`src/rtl/line_refill_ctrl.sv`:
```
`default_nettype none
// line_refill_ctrl: refills one cache line from word-wide main memory, one word read at a time.
// Build option LINE_REFILL_CRITICAL_WORD_FIRST_EN starts the fetch at the missed word.
module line_refill_ctrl #(
  parameter  int NrWordsPerLine = 4,
  localparam int LineSize       = 32 * NrWordsPerLine
) (
  input  logic                clk_i,
  input  logic                rstn_i,
  input  logic                mem_read_en_i,
  input  logic [31:0]         mem_addr_i,
  output logic                mem_read_valid_o,
  output logic [LineSize-1:0] mem_read_data_o,
  output logic                busy_o,
  output logic                word_req_o,
  output logic [31:0]         word_addr_o,
  input  logic                word_valid_i,
  input  logic [31:0]         word_data_i
);

  // Needs at least two words per line so idx/cnt are non-empty.
  localparam int IdxW = $clog2(NrWordsPerLine);
  localparam int OffW = IdxW + 2;

  typedef enum logic [1:0] {
    IDLE  = 2'd0,
    ISSUE = 2'd1,
    WAIT  = 2'd2,
    RESP  = 2'd3
  } state_t;

  state_t              state;
  state_t              state_next;
  logic [31:OffW]      base;
  logic [IdxW-1:0]     idx;
  logic [IdxW-1:0]     cnt;
  logic [IdxW-1:0]     start_idx;
  logic [LineSize-1:0] line_buf;
  logic                last_word;

`ifdef LINE_REFILL_CRITICAL_WORD_FIRST_EN
  assign start_idx = mem_addr_i[OffW-1:2];
  logic unused_addr_bits;
  assign unused_addr_bits = ^mem_addr_i[1:0];
`else
  assign start_idx = '0;
  logic unused_addr_bits;
  assign unused_addr_bits = ^mem_addr_i[OffW-1:0];
`endif

  assign last_word = (cnt == IdxW'(NrWordsPerLine - 1));

  always_ff @(posedge clk_i) begin
    if (!rstn_i) begin
      state <= IDLE;
    end else begin
      state <= state_next;
    end
  end

  always_comb begin
    state_next = state;
    case (state)
      IDLE:    if (mem_read_en_i) state_next = ISSUE;
      ISSUE:   state_next = WAIT;
      WAIT:    if (word_valid_i) state_next = last_word ? RESP : ISSUE;
      RESP:    state_next = IDLE;
      default: state_next = IDLE;
    endcase
  end

  always_ff @(posedge clk_i) begin
    if (!rstn_i) begin
      base     <= '0;
      idx      <= '0;
      cnt      <= '0;
      line_buf <= '0;
    end else begin
      case (state)
        IDLE: begin
          if (mem_read_en_i) begin
            base <= mem_addr_i[31:OffW];
            idx  <= start_idx;
            cnt  <= '0;
          end
        end
        WAIT: begin
          // Each word lands in its own slot regardless of fetch order.
          if (word_valid_i) begin
            line_buf[idx*32 +: 32] <= word_data_i;
            if (!last_word) begin
              cnt <= cnt + 1'b1;
              idx <= idx + 1'b1;
            end
          end
        end
        default: ;
      endcase
    end
  end

  assign busy_o           = (state != IDLE);
  assign word_req_o       = (state == ISSUE);
  assign word_addr_o      = (state == ISSUE) ? {base, idx, 2'b00} : 32'd0;
  assign mem_read_valid_o = (state == RESP);
  assign mem_read_data_o  = line_buf;

endmodule
`default_nettype wire

```
`config.mk`:
```
export PLATFORM = ihp-sg13g2
export DESIGN_NAME = line_refill_ctrl
export DESIGN_NICKNAME = d
export VERILOG_FILES = /design/src/rtl/line_refill_ctrl.sv
export SDC_FILE = /design/constraint.sdc
export NUM_CORES = 1
export LEC_CHECK = 0
export BUFFER_PORTS_ARGS = -buffer_cell sg13g2_buf_4
export CORE_MARGIN = 22
export CORE_UTILIZATION = 30
export DETAILED_ROUTE_END_ITERATION = 6
export GPL_TIMING_DRIVEN = 0
export SLEW_MARGIN = 0
export SYNTH_ARGS = -nofsm -noshare
export SYNTH_HDL_FRONTEND = slang
export SYNTH_SLANG_ARGS = --single-unit
```
`constraint.sdc`:
```
create_clock -name clk_i -period 1 [get_ports clk_i]
set_input_delay 0 -clock clk_i [delete_from_list [all_inputs] [get_ports clk_i]]
set_output_delay 0 -clock clk_i [all_outputs]
set_load 0.03 [all_outputs]
```
==> impl_metrics.prom, run 1 <==
# TYPE chip_impl_metric gauge
chip_impl_metric{name="final.min_clock_period",unit="ns"} 1.15
chip_impl_metric{name="total_inserted_antenna_cells",unit=""} 0
chip_impl_metric{name="timing.setup.tns",unit="ns"} -18.37
chip_impl_info{name="clock-root-buffer",value="buf_8"} 1
chip_impl_metric{name="layout-area-overhead-vs-synth",unit="%"} 69.6
chip_impl_metric{name="slew_violations",unit=""} 0
chip_impl_metric{name="final_net_count",unit=""} 1327
chip_impl_info{name="cp-startpoint",value="state[1]"} 1
chip_impl_metric{name="antenna_found_initial",unit=""} 0
chip_impl_metric{name="num_io_pins",unit=""} 231
chip_impl_metric{name="critical_path.max_fanout",unit=""} 8
chip_impl_metric{name="max-slew-margin-rel",unit="%"} 90.1
chip_impl_metric{name="grt_pass1_wl",unit="um"} 55900
chip_impl_metric{name="postLayoutSetupSlackWorst",unit="ns"} -0.152
chip_impl_metric{name="grt_overflow_total",unit=""} 0
chip_impl_metric{name="n_tap_cell",unit=""} 0
chip_impl_metric{name="chipHeight",unit="um"} 259
chip_impl_metric{name="multi_input_area",unit="um2"} 5210
chip_impl_metric{name="core_area",unit="um2"} 45400
chip_impl_metric{name="yosys_warns",unit=""} 1
chip_impl_metric{name="finalWeightedCongestion",unit=""} 0.560
chip_impl_metric{name="worstPathBufferInverterCount",unit=""} 5
chip_impl_metric{name="post-route-drc-count",unit=""} 0
chip_impl_info{name="timing.critical_path.cells",value="buf_8 -> buf_2 -> nor2b_1 -> nand3_1 -> buf_8 -> buf_16 -> buf_16 -> mux2_1"} 1
chip_impl_metric{name="viasPerCell",unit=""} 5.09
chip_impl_metric{name="max-clock-path-buffers",unit=""} 3
chip_impl_metric{name="sw_frac_of_total",unit="%"} 16.7
chip_impl_metric{name="sequentialPowerShare",unit="%"} 51.4
chip_impl_metric{name="instances_no_fill",unit=""} 1259
chip_impl_info{name="postSynth.topFlopCell",value="dfrbpq_1"} 1
chip_impl_metric{name="global_route.usage.total",unit="%"} 7.64
chip_impl_metric{name="finish.utilization",unit="%"} 51.7
chip_impl_metric{name="num_rows",unit=""} 56
chip_impl_metric{name="final_layout_size_suffix_gt1_share",unit="%"} 30.2
chip_impl_info{name="crit_family",value="buffers and inverters"} 1
chip_impl_metric{name="hold_viol_final",unit=""} 0
chip_impl_metric{name="fanout_violations",unit=""} 1
chip_impl_metric{name="timing.clock.skew",unit="ns"} 0.00614
chip_impl_info{name="start_kind",value="register"} 1
chip_impl_metric{name="die_w",unit="um"} 259
chip_impl_info{name="cts_tree",value="built"} 1
chip_impl_metric{name="standby_leakage_power",unit="nW"} 1640
chip_impl_metric{name="required",unit="ns"} 1.25
chip_impl_metric{name="postSynthCellCount",unit=""} 670
chip_impl_metric{name="cts_made_buffers",unit=""} 49
chip_impl_metric{name="dp_hpwl",unit="um"} 29000
chip_impl_metric{name="first_pass_iters",unit=""} 4
chip_impl_metric{name="pwr-share-clk",unit="%"} 40.1
chip_impl_metric{name="sequential_area_share_after_synthesis",unit="%"} 57.3
chip_impl_metric{name="drt.antenna.violating_nets",unit=""} 0
chip_impl_metric{name="routed-wl-metal3",unit="um"} 18500
chip_impl_info{name="critical_path_endpoint_category",value="register"} 1
chip_impl_metric{name="max-cap-violations",unit=""} 0
chip_impl_info{name="regToRegStartpoint",value="state[1]"} 1
chip_impl_info{name="rsz0062_at_grt",value="yes"} 1
chip_impl_info{name="hold_class",value="in -> reg"} 1
chip_impl_info{name="worstSetupPathType",value="reg -> reg"} 1
chip_impl_metric{name="holdWs",unit="ns"} 0.0734
chip_impl_metric{name="synth_seq_cells",unit=""} 162
chip_impl_metric{name="regArea",unit="um2"} 7940
chip_impl_metric{name="route.final.wire_length",unit="um"} 39600
chip_impl_metric{name="netSwitchingPower",unit="mW"} 2.91
chip_impl_metric{name="timing_worst_slew_pin_value",unit="ns"} 0.247
chip_impl_metric{name="grt_pass1_vias",unit=""} 7025
chip_impl_metric{name="vias",unit=""} 6407
chip_impl_metric{name="numPlacedInstances",unit=""} 1102
chip_impl_metric{name="comb_power_share",unit="%"} 8.5
chip_impl_metric{name="die-area",unit="um2"} 67000
chip_impl_metric{name="postSynthAreaPerCell",unit="um2"} 20.7
chip_impl_metric{name="worst_setup_hold_path_clk_slew",unit="ns"} 0.03
chip_impl_metric{name="p_int",unit="mW"} 14.5
chip_impl_metric{name="min_period_over_period",unit="%"} 115
chip_impl_metric{name="metal4RoutedLength",unit="um"} 444
chip_impl_metric{name="pwr_density_cell",unit="nW/um2"} 742
chip_impl_metric{name="drt-metal2-wl",unit="um"} 20600
chip_impl_metric{name="post_drt_wl_per_cell",unit="um"} 31.4
chip_impl_metric{name="yosys.cell_types.count",unit=""} 25
chip_impl_info{name="status",value="complete, but fails checks"} 1
chip_impl_metric{name="max_freq",unit="MHz"} 868
chip_impl_metric{name="initial_drc_count",unit=""} 231
chip_impl_metric{name="insertion_delay",unit="ns"} 0.37
chip_impl_metric{name="post-layout-total-power",unit="mW"} 17.4
chip_impl_metric{name="clkSinkCount",unit=""} 162
chip_impl_info{name="violations",value="max-fanout violations, negative setup slack"} 1
chip_impl_metric{name="fillCellCount",unit=""} 2386
chip_impl_info{name="dr.max_layer_used",value="Metal5"} 1
chip_impl_metric{name="number_of_buffers_inserted_by_port_buffering",unit=""} 222
chip_impl_info{name="critical_path.slowest_cell",value="dfrbpq_1"} 1
chip_impl_metric{name="cts.htree.levels",unit=""} 5
chip_impl_metric{name="synth_area",unit="um2"} 13800
chip_impl_metric{name="grt_max_degree",unit=""} 17
chip_impl_metric{name="starting_utilization_of_the_core_area",unit="%"} 30.5
chip_impl_metric{name="ir_worst_vdd",unit="mV"} 18.4
chip_impl_info{name="worst_hold_startpoint",value="word_valid_i"} 1
chip_impl_metric{name="cp.arrival",unit="ns"} 1.40
chip_impl_metric{name="longest_individual_stage_delay_on_the_worst_path",unit="ns"} 0.19
chip_impl_metric{name="setup_viol",unit=""} 185
Yosys cell counts, drive strengths merged (2+ instances only):
master	number	area (um2)
a21o	2	25.4
a21oi	32	290
and2	191	1730
and4	2	29.0
buf	62	688
dfrbpq	162	7940
inv	6	32.7
mux2	129	2340
nand2	2	14.5
nand3	33	299
nand4	3	32.7
nor2	5	39.9
nor2b	6	58.1
o21ai	29	263
registers in the layout, indices dropped and copies added (netlist names):
signal           cells
mem_read_data_o    128
cnt                  2
state                2
base                28
idx                  2
power groups by stage:
stage / clock (mW) / combinational, mW / sequential [mW]
after CTS: 7.08 / 1.24 / 8.95
after detailed placement: 0 / 0.862 / 9.02
after global routing: 7.38 / 1.58 / 8.95
after floorplan: 0 / 0.433 / 9.04
final: 6.99 / 1.48 / 8.95
after global placement: 0 / 0.810 / 9.02
layout make-up:
| cell class | count | area share (%) |
|---|---|---|
| flip-flops and latches | 162 | 33.8 |
| repair buffers | 381 | 27.7 |
| multi-input cells | 438 | 22.2 |
| clock buffers | 49 | 6.41 |
| tie cells | 164 | 5.07 |
| plain buffers | 57 | 4.65 |
| inverters | 6 | 0.155 |
| clock inverters | 2 | 0.0464 |
metrics by stage:
step | setup slack, ns | area [um2]
3_3_place_gp | -0.0785 | 18200
3_5_place_dp | -0.408 | 18600
6_report | -0.152 | 23500
5_1_grt | -0.220 | 23500
2_1_floorplan | 0.00314 | 15000
4_1_cts | -0.247 | 22600
cells in the final DEF (no fill, tap or decap), drive strengths merged, types with 2 or more instances in the layout:
cell         netlist  final
buf               62    424
and2             191    191
tiehi              1    162
dfrbpq           162    162
mux2             129    129
dlygate4sd3        0     63
nand3             33     33
a21oi             32     32
o21ai             29     29
inv                6      8
nor2b              6      6
nor2               5      5
nand4              3      3
and4               2      2
nand2              2      2
a21o               2      2
tielo              1      2
worst paths after layout:
check                              to  slack [ns]  cells after the start
setup / recovery  mem_read_data_o[58]       -0.15                      8
hold / removal                 cnt[1]        0.07                      5
setup reg to reg  mem_read_data_o[58]       -0.15                      8
hold reg to reg              base[25]        0.30                      2
cells by family after synthesis:
group                  share of synthesized area [%]
AOI/OAI and AO/OA                               4.29
buffers and inverters                           5.20
DFF                                             57.3
muxes                                           16.9
other                                          0.105
and+or+nand+nor                                 16.2
per-layer routing:
metal,track usage (%),vias up
Metal2,18.1,2924
Metal1,-,3399
Metal5,0,-
Metal4,0,3
Metal3,12.9,81
timing repair:
action / CTS / global route
setup buffers: 20 / 28
gates cloned: 0 / 0
hold endpoints to repair: 158 / 0
endpoints found under the setup margin: 167 / 188
resized for setup: 157 / 66
hold buffers: 63 / 0
pin swaps: 12 / 30
tightest hold or removal path, delay by kind of cell:
kind                   cells  cell delay [ns]
AO/OA/AOI/OAI              1             0.07
buffers and inverters      2             0.17
AND/OR/NAND/NOR            2             0.16
Power figures use the tool's default switching activity.
==> inputs of run 2 (changes only) <==
ABC_AREA = 1   (was unset)
==> impl_metrics.prom, run 2 <==
# TYPE chip_impl_metric gauge
chip_impl_metric{name="die_w",unit="um"} 248
chip_impl_metric{name="clkSinkCount",unit=""} 162
chip_impl_metric{name="max_freq",unit="MHz"} 887
chip_impl_metric{name="initial_drc_count",unit=""} 305
chip_impl_metric{name="sequential_area_share_after_synthesis",unit="%"} 63.5
chip_impl_info{name="worst_path_most_repeated_cell",value="buf_16"} 1
chip_impl_metric{name="max-slew-margin-rel",unit="%"} 90.9
chip_impl_info{name="final_common_cell",value="buf_4"} 1
chip_impl_metric{name="hold_viol_final",unit=""} 0
chip_impl_metric{name="number_of_buffers_inserted_by_port_buffering",unit=""} 223
chip_impl_info{name="critical_path.slowest_cell",value="dfrbpq_2"} 1
chip_impl_metric{name="finalWeightedCongestion",unit=""} 0.584
chip_impl_metric{name="final_layout_size_suffix_gt1_share",unit="%"} 37.3
chip_impl_metric{name="postSynthAreaPerCell",unit="um2"} 18.6
chip_impl_info{name="critical_path_endpoint_category",value="register"} 1
chip_impl_info{name="netlist.top_cell.by_area",value="dfrbpq_1"} 1
chip_impl_metric{name="grtUsagemetal2",unit="%"} 20.2
chip_impl_metric{name="use_metal4",unit="%"} 0.136
chip_impl_metric{name="largest_register_ffs",unit=""} 128
chip_impl_info{name="clock-root-buffer",value="buf_8"} 1
chip_impl_info{name="hold_class",value="in -> reg"} 1
chip_impl_metric{name="total_inserted_antenna_cells",unit=""} 0
chip_impl_metric{name="fin_area",unit="um2"} 23300
chip_impl_info{name="start_kind",value="register"} 1
chip_impl_metric{name="grt_pass1_wl",unit="um"} 56200
chip_impl_metric{name="global_route.usage.total",unit="%"} 8.27
chip_impl_metric{name="chipHeight",unit="um"} 248
chip_impl_info{name="worstSetupPathType",value="reg -> reg"} 1
chip_impl_metric{name="first_pass_iters",unit=""} 4
chip_impl_metric{name="instances_no_fill",unit=""} 1274
chip_impl_info{name="cts_tree",value="built"} 1
chip_impl_metric{name="max-cap-violations",unit=""} 0
chip_impl_metric{name="metal3_routing_resource_usage_after_global_routing",unit="%"} 13.4
chip_impl_metric{name="cp.arrival",unit="ns"} 1.36
chip_impl_info{name="postSynth.topFlopCell",value="dfrbpq_1"} 1
chip_impl_metric{name="yosys.cell_types.count",unit=""} 18
chip_impl_metric{name="num_rows",unit=""} 53
chip_impl_metric{name="antenna_found_initial",unit=""} 0
chip_impl_metric{name="ir_worst_vdd",unit="mV"} 14.9
chip_impl_metric{name="worstPathBufferInverterCount",unit=""} 6
chip_impl_info{name="rsz0062_at_grt",value="yes"} 1
chip_impl_metric{name="synth_area",unit="um2"} 12500
chip_impl_metric{name="post-layout-total-power",unit="mW"} 17.6
chip_impl_metric{name="final.min_clock_period",unit="ns"} 1.13
chip_impl_metric{name="setup_viol",unit=""} 184
chip_impl_metric{name="route.final.wire_length",unit="um"} 39500
chip_impl_info{name="regToRegStartpoint",value="state[0]"} 1
chip_impl_metric{name="num_io_pins",unit=""} 231
chip_impl_metric{name="vias",unit=""} 6637
chip_impl_metric{name="cts.htree.levels",unit=""} 5
chip_impl_metric{name="longest_individual_stage_delay_on_the_worst_path",unit="ns"} 0.21
chip_impl_metric{name="min_period_over_period",unit="%"} 113
chip_impl_metric{name="postSynthCellCount",unit=""} 670
chip_impl_metric{name="numPlacedInstances",unit=""} 1109
chip_impl_metric{name="max-clock-path-buffers",unit=""} 3
chip_impl_info{name="timing.critical_path.cells",value="inv_4 -> nand3_1 -> buf_4 -> nor2_2 -> buf_8 -> buf_16 -> buf_16 -> buf_16 -> o21ai_1 -> a21oi_1"} 1
chip_impl_metric{name="grt_overflow_total",unit=""} 0
chip_impl_metric{name="worst_setup_hold_path_clk_slew",unit="ns"} 0.03
chip_impl_metric{name="postLayoutSetupSlackWorst",unit="ns"} -0.127
chip_impl_info{name="worst_hold_startpoint",value="mem_addr_i[31]"} 1
chip_impl_metric{name="layout-area-overhead-vs-synth",unit="%"} 86.3
chip_impl_metric{name="grt_max_degree",unit=""} 17
chip_impl_metric{name="setup.reg_to_reg.worst_slack",unit="ns"} -0.13
chip_impl_metric{name="fanout_violations",unit=""} 1
chip_impl_metric{name="pwr_density_cell",unit="nW/um2"} 757
chip_impl_metric{name="critical_path.max_fanout",unit=""} 8
chip_impl_metric{name="core_area",unit="um2"} 40800
chip_impl_metric{name="viasPerCell",unit=""} 5.21
chip_impl_metric{name="dp_hpwl",unit="um"} 29500
chip_impl_metric{name="drt.antenna.violating_nets",unit=""} 0
chip_impl_info{name="grt.busiest_layer",value="Metal2"} 1
chip_impl_metric{name="post_drt_wl_per_cell",unit="um"} 31.0
chip_impl_metric{name="required",unit="ns"} 1.23
chip_impl_metric{name="timing_worst_slew_pin_value",unit="ns"} 0.229
chip_impl_metric{name="grt_pass1_vias",unit=""} 7051
chip_impl_info{name="violations",value="max-fanout violations, negative setup slack"} 1
chip_impl_info{name="final_cell_mix",value="buf_4, tiehi, dfrbpq_1"} 1
chip_impl_metric{name="standby_leakage_power",unit="nW"} 1380
chip_impl_metric{name="die-area",unit="um2"} 61500
chip_impl_info{name="crit_family",value="buffers and inverters"} 1
chip_impl_info{name="cp-startpoint",value="state[0]"} 1
chip_impl_metric{name="post-synth-top-area-fraction",unit="%"} 63.5
chip_impl_metric{name="yosys_warns",unit=""} 1
chip_impl_info{name="status",value="complete, but fails checks"} 1
chip_impl_info{name="synth.cells.most_frequent",value="dfrbpq_1, a21oi_1, o21ai_1"} 1
chip_impl_metric{name="cts_made_buffers",unit=""} 49
chip_impl_metric{name="timing.clock.skew",unit="ns"} 0.0197
chip_impl_info{name="post_synth_main_area_contributors",value="dfrbpq_1, a21oi_1, o21ai_1"} 1
chip_impl_info{name="synth_most_common_cell",value="dfrbpq_1"} 1
chip_impl_metric{name="post-route-drc-count",unit=""} 0
chip_impl_metric{name="n_tap_cell",unit=""} 0
chip_impl_metric{name="slew_violations",unit=""} 0
chip_impl_metric{name="insertion_delay",unit="ns"} 0.38
chip_impl_metric{name="final_net_count",unit=""} 1342
chip_impl_metric{name="synth_seq_cells",unit=""} 162
chip_impl_metric{name="placed_cell_area",unit="um2"} 17300
chip_impl_metric{name="starting_utilization_of_the_core_area",unit="%"} 30.6
[run 2: changes by cell type after synthesis, sizes merged, moves of 5 or more]
cell   delta
nand3    -30
mux2    -129
nor2b     -5
nand2    +11
nor2     +32
and2    -191
o21ai   +130
a21oi   +129
inv      +67
[run 2: report_power, final]
group          switching, mW  total [mW]  internal (mW)
clock network           2.20        6.95           4.75
registers             0.0518        9.05           9.00
logic                  0.752        1.61          0.854
[run 2: worst paths after layout]
path / end / depth (start not counted)
max: mem_read_data_o[44] / 10
min: base[31] / 4
max reg2reg: mem_read_data_o[44] / 10
min reg2reg: base[31] / 2
[run 2: worst reg2reg max path: stages, from the launching register on]
cell,delay (ns)
dfrbpq_2,0.21
inv_4,0.04
nand3_1,0.08
buf_4,0.11
nor2_2,0.07
buf_8,0.09
buf_16,0.08
buf_16,0.07
buf_16,0.07
o21ai_1,0.07
a21oi_1,0.08
[run 2: layout make-up]
cell class,count,area [um2]
Fill cell,2066,17500
Sequential cell,162,7940
Timing Repair Buffer,395,7230
Multi-Input combinational cell,375,3670
Clock buffer,49,1500
Buffer,54,1320
Tie cell,164,1190
Inverter,73,410
Clock inverter,2,10.9
[run 2: layer usage]
layer | vias up | wire length (um)
Metal3 | 118 | 17500
Metal5 | - | 0
Metal1 | 3457 | -
Metal4 | 0 | 824
Metal2 | 3062 | 21200
[run 2: cell families (layout without fill, tap and decap cells)]
group                  after synthesis  in the layout  synth area share, %
AO/OA/AOI/OAI                      320            320                 23.2
flip-flops                         162            162                 63.5
buffers and inverters              131            573                 9.70
AND/OR/NAND/NOR                     55             55                 3.41
other                                2            164                0.116
[run 2: per-stage QoR]
stage / setup slack (ns) / utilization, % / TNS [ns] / hold slack, ns
after floorplan: 0.0537 / - / 0 / 0.136
after global placement: 0.0253 / 41.5 / 0 / 0.212
after detailed placement: -0.596 / 42.4 / -62.08 / 0.209
after CTS: -0.118 / 54.1 / -9.94 / 0.183
after global routing: -0.276 / 57.1 / -32.94 / 0.164
final: -0.127 / 57.1 / -14.73 / 0.218
[run 2: what timing repair did]
item | 4_1_cts | 5_1_grt
pin swaps | 14 | 31
gates resized for setup | 234 | 106
setup buffers | 25 | 33
endpoints found under the hold margin | 158 | 0
cloned | 0 | 0
hold buffers | 64 | 0
endpoints found under the setup margin | 185 | 190
==> inputs of run 3 (changes only) <==
GPL_TIMING_DRIVEN = unset   (was 0)
==> impl_metrics.prom, run 3 (synthesis gave the netlist of run 2 again) <==
# TYPE chip_impl_metric gauge
chip_impl_info{name="cts_tree",value="built"} 1
chip_impl_metric{name="post_drt_wl_per_cell",unit="um"} 26.5
chip_impl_metric{name="max-cap-violations",unit=""} 0
chip_impl_metric{name="first_pass_iters",unit=""} 4
chip_impl_metric{name="required",unit="ns"} 1.26
chip_impl_info{name="status",value="complete, but fails checks"} 1
chip_impl_info{name="critical_path_endpoint_category",value="register"} 1
chip_impl_metric{name="layout-area-overhead-vs-synth",unit="%"} 74.2
chip_impl_info{name="worstSetupPathType",value="reg -> reg"} 1
chip_impl_metric{name="finish.utilization",unit="%"} 53.4
chip_impl_metric{name="pwr_density_cell",unit="nW/um2"} 791
chip_impl_metric{name="hold_viol_final",unit=""} 0
chip_impl_metric{name="slew_violations",unit=""} 0
chip_impl_metric{name="worst_setup_hold_path_clk_slew",unit="ns"} 0.03
chip_impl_metric{name="standby_leakage_power",unit="nW"} 1430
chip_impl_metric{name="chipHeight",unit="um"} 248
chip_impl_metric{name="viasPerCell",unit=""} 5.00
chip_impl_metric{name="drt-metal2-wl",unit="um"} 18300
chip_impl_metric{name="setup_viol",unit=""} 153
chip_impl_metric{name="final.min_clock_period",unit="ns"} 1.10
chip_impl_metric{name="pwr-share-clk",unit="%"} 40.0
chip_impl_info{name="violations",value="max-fanout violations, negative setup slack"} 1
chip_impl_info{name="start_kind",value="register"} 1
chip_impl_metric{name="grt_pass1_wl",unit="um"} 48600
chip_impl_metric{name="max_freq",unit="MHz"} 907
chip_impl_info{name="timing.critical_path.cells",value="inv_2 -> nand3_1 -> buf_4 -> nor2_2 -> buf_8 -> buf_2 -> buf_8 -> o21ai_1 -> a21oi_1"} 1
chip_impl_metric{name="max-clock-path-buffers",unit=""} 3
chip_impl_info{name="critical_path.slowest_cell",value="dfrbpq_2"} 1
chip_impl_metric{name="setup.reg_to_reg.worst_slack",unit="ns"} -0.10
chip_impl_metric{name="timing.clock.skew",unit="ns"} 0.0173
chip_impl_metric{name="timing_worst_slew_pin_value",unit="ns"} 0.182
chip_impl_metric{name="finalWeightedCongestion",unit=""} 0.582
chip_impl_metric{name="reg2reg_depth",unit=""} 9
chip_impl_metric{name="metal4RoutedLength",unit="um"} 229
chip_impl_info{name="worst_path_most_repeated_cell",value="buf_8"} 1
chip_impl_metric{name="dp_hpwl",unit="um"} 25000
chip_impl_info{name="final_common_cell",value="buf_4"} 1
chip_impl_metric{name="num_rows",unit=""} 53
chip_impl_metric{name="critical_path.max_fanout",unit=""} 8
chip_impl_metric{name="grt_pass1_vias",unit=""} 6590
chip_impl_info{name="cp-startpoint",value="state[0]"} 1
chip_impl_info{name="final_cell_mix",value="buf_4, tiehi, dfrbpq_1"} 1
chip_impl_metric{name="total_inserted_antenna_cells",unit=""} 0
chip_impl_metric{name="postLayoutSetupSlackWorst",unit="ns"} -0.103
chip_impl_metric{name="global_route.usage.total",unit="%"} 7.02
chip_impl_metric{name="cts_made_buffers",unit=""} 49
chip_impl_metric{name="grt_overflow_total",unit=""} 0
chip_impl_info{name="rsz0062_at_grt",value="yes"} 1
chip_impl_metric{name="final_layout_size_suffix_gt1_share",unit="%"} 32.2
chip_impl_metric{name="p_int",unit="mW"} 14.4
chip_impl_metric{name="min_period_over_period",unit="%"} 110
chip_impl_metric{name="cts.htree.levels",unit=""} 5
chip_impl_metric{name="largest_register_ffs",unit=""} 128
chip_impl_metric{name="insertion_delay",unit="ns"} 0.38
chip_impl_metric{name="initial_drc_count",unit=""} 235
chip_impl_metric{name="comb_power_share",unit="%"} 7.4
chip_impl_metric{name="netSwitchingPower",unit="mW"} 2.82
chip_impl_metric{name="drt.antenna.violating_nets",unit=""} 0
chip_impl_metric{name="n_tap_cell",unit=""} 0
chip_impl_metric{name="sequentialPowerShare",unit="%"} 52.5
chip_impl_metric{name="core_area",unit="um2"} 40800
chip_impl_metric{name="cp.arrival",unit="ns"} 1.36
chip_impl_metric{name="dp_worst_setup_slack",unit="ns"} -0.0933
chip_impl_metric{name="fanout_violations",unit=""} 1
chip_impl_metric{name="antenna_found_initial",unit=""} 0
chip_impl_metric{name="grt_max_degree",unit=""} 17
chip_impl_metric{name="die-area",unit="um2"} 61500
chip_impl_metric{name="num_io_pins",unit=""} 231
chip_impl_metric{name="die_w",unit="um"} 248
chip_impl_info{name="regToRegStartpoint",value="state[0]"} 1
chip_impl_metric{name="post-route-drc-count",unit=""} 0
chip_impl_metric{name="sw_frac_of_total",unit="%"} 16.4
chip_impl_metric{name="final_net_count",unit=""} 1321
chip_impl_info{name="worst_hold_startpoint",value="mem_addr_i[5]"} 1
chip_impl_metric{name="number_of_buffers_inserted_by_port_buffering",unit=""} 224
chip_impl_metric{name="route.final.wire_length",unit="um"} 33100
chip_impl_metric{name="timing.hold.worst_path_depth",unit=""} 4
chip_impl_metric{name="vias",unit=""} 6271
chip_impl_metric{name="longest_individual_stage_delay_on_the_worst_path",unit="ns"} 0.18
chip_impl_info{name="worst_r2r_endpoint",value="mem_read_data_o[65]"} 1
chip_impl_metric{name="starting_utilization_of_the_core_area",unit="%"} 30.6
chip_impl_metric{name="clkSinkCount",unit=""} 162
chip_impl_metric{name="ir_worst_vdd",unit="mV"} 19.5
chip_impl_metric{name="max-slew-margin-rel",unit="%"} 92.7
chip_impl_info{name="hold_path_end",value="base[5]"} 1
chip_impl_info{name="clock-root-buffer",value="buf_8"} 1
chip_impl_metric{name="routed-wl-metal3",unit="um"} 14700
chip_impl_info{name="hold_class",value="in -> reg"} 1
-- run 3: per-layer routing --
layer   track usage, %  vias to the layer above  part of all wire [%]
Metal1               -                     3393                     -
Metal2            17.4                     2816                    55
Metal3            11.4                       60                    44
Metal4               0                        2                  0.69
Metal5               0                        -                0.0030
-- run 3: timing repair --
item                       CTS  global route
setup buffers               17            29
resized for setup          105            73
setup endpoints to repair  137           191
hold endpoints to repair   161             0
hold buffers                63             0
pin swaps                    7            23
-- run 3: how the worst max path moves through the flow --
stage                                to
global placement    mem_read_data_o[83]
detailed placement  mem_read_data_o[93]
finish              mem_read_data_o[65]
global route            word_addr_o[12]
floorplan               word_addr_o[10]
CTS                      word_addr_o[6]
-- run 3: final cells by class --
type                    instances  area, um2
tie cells                     164       1190
clock buffers                  49       1500
flip-flops and latches        162       7940
inverters                      73        408
multi-input cells             375       3430
fillers                      2163      19000
clock inverters                 2       10.9
repair buffers                428       7280
-- run 3: worst max-delay path: cells and delay by family, from the launching register on --
kind / cells / cell delay, ns
compound gates: 2 / 0.13
buf+inv: 5 / 0.46
flops: 1 / 0.18
simple gates: 2 / 0.20
-- run 3: metrics by stage --
step	hold WS, ns	TNS, ns	power, mW	area [um2]	cells
final	0.211	-5.60	17.2	21800	1253
after global routing	0.154	-24.19	17.8	21800	1253
after CTS	0.195	-6.65	17.2	21100	1234
after detailed placement	0.211	-2.70	10.0	17300	1104
after global placement	0.206	-0.459	10.0	17300	1104
after floorplan	0.136	0	9.59	13700	832
-- run 3: power by group through the flow --
stage	Combinational [mW]	Sequential [mW]	Clock, mW
2_1_floorplan	0.425	9.16	0
3_3_place_gp	0.916	9.11	0
3_5_place_dp	0.926	9.12	0
4_1_cts	1.17	9.05	7.01
5_1_grt	1.39	9.05	7.32
6_report	1.28	9.05	6.90
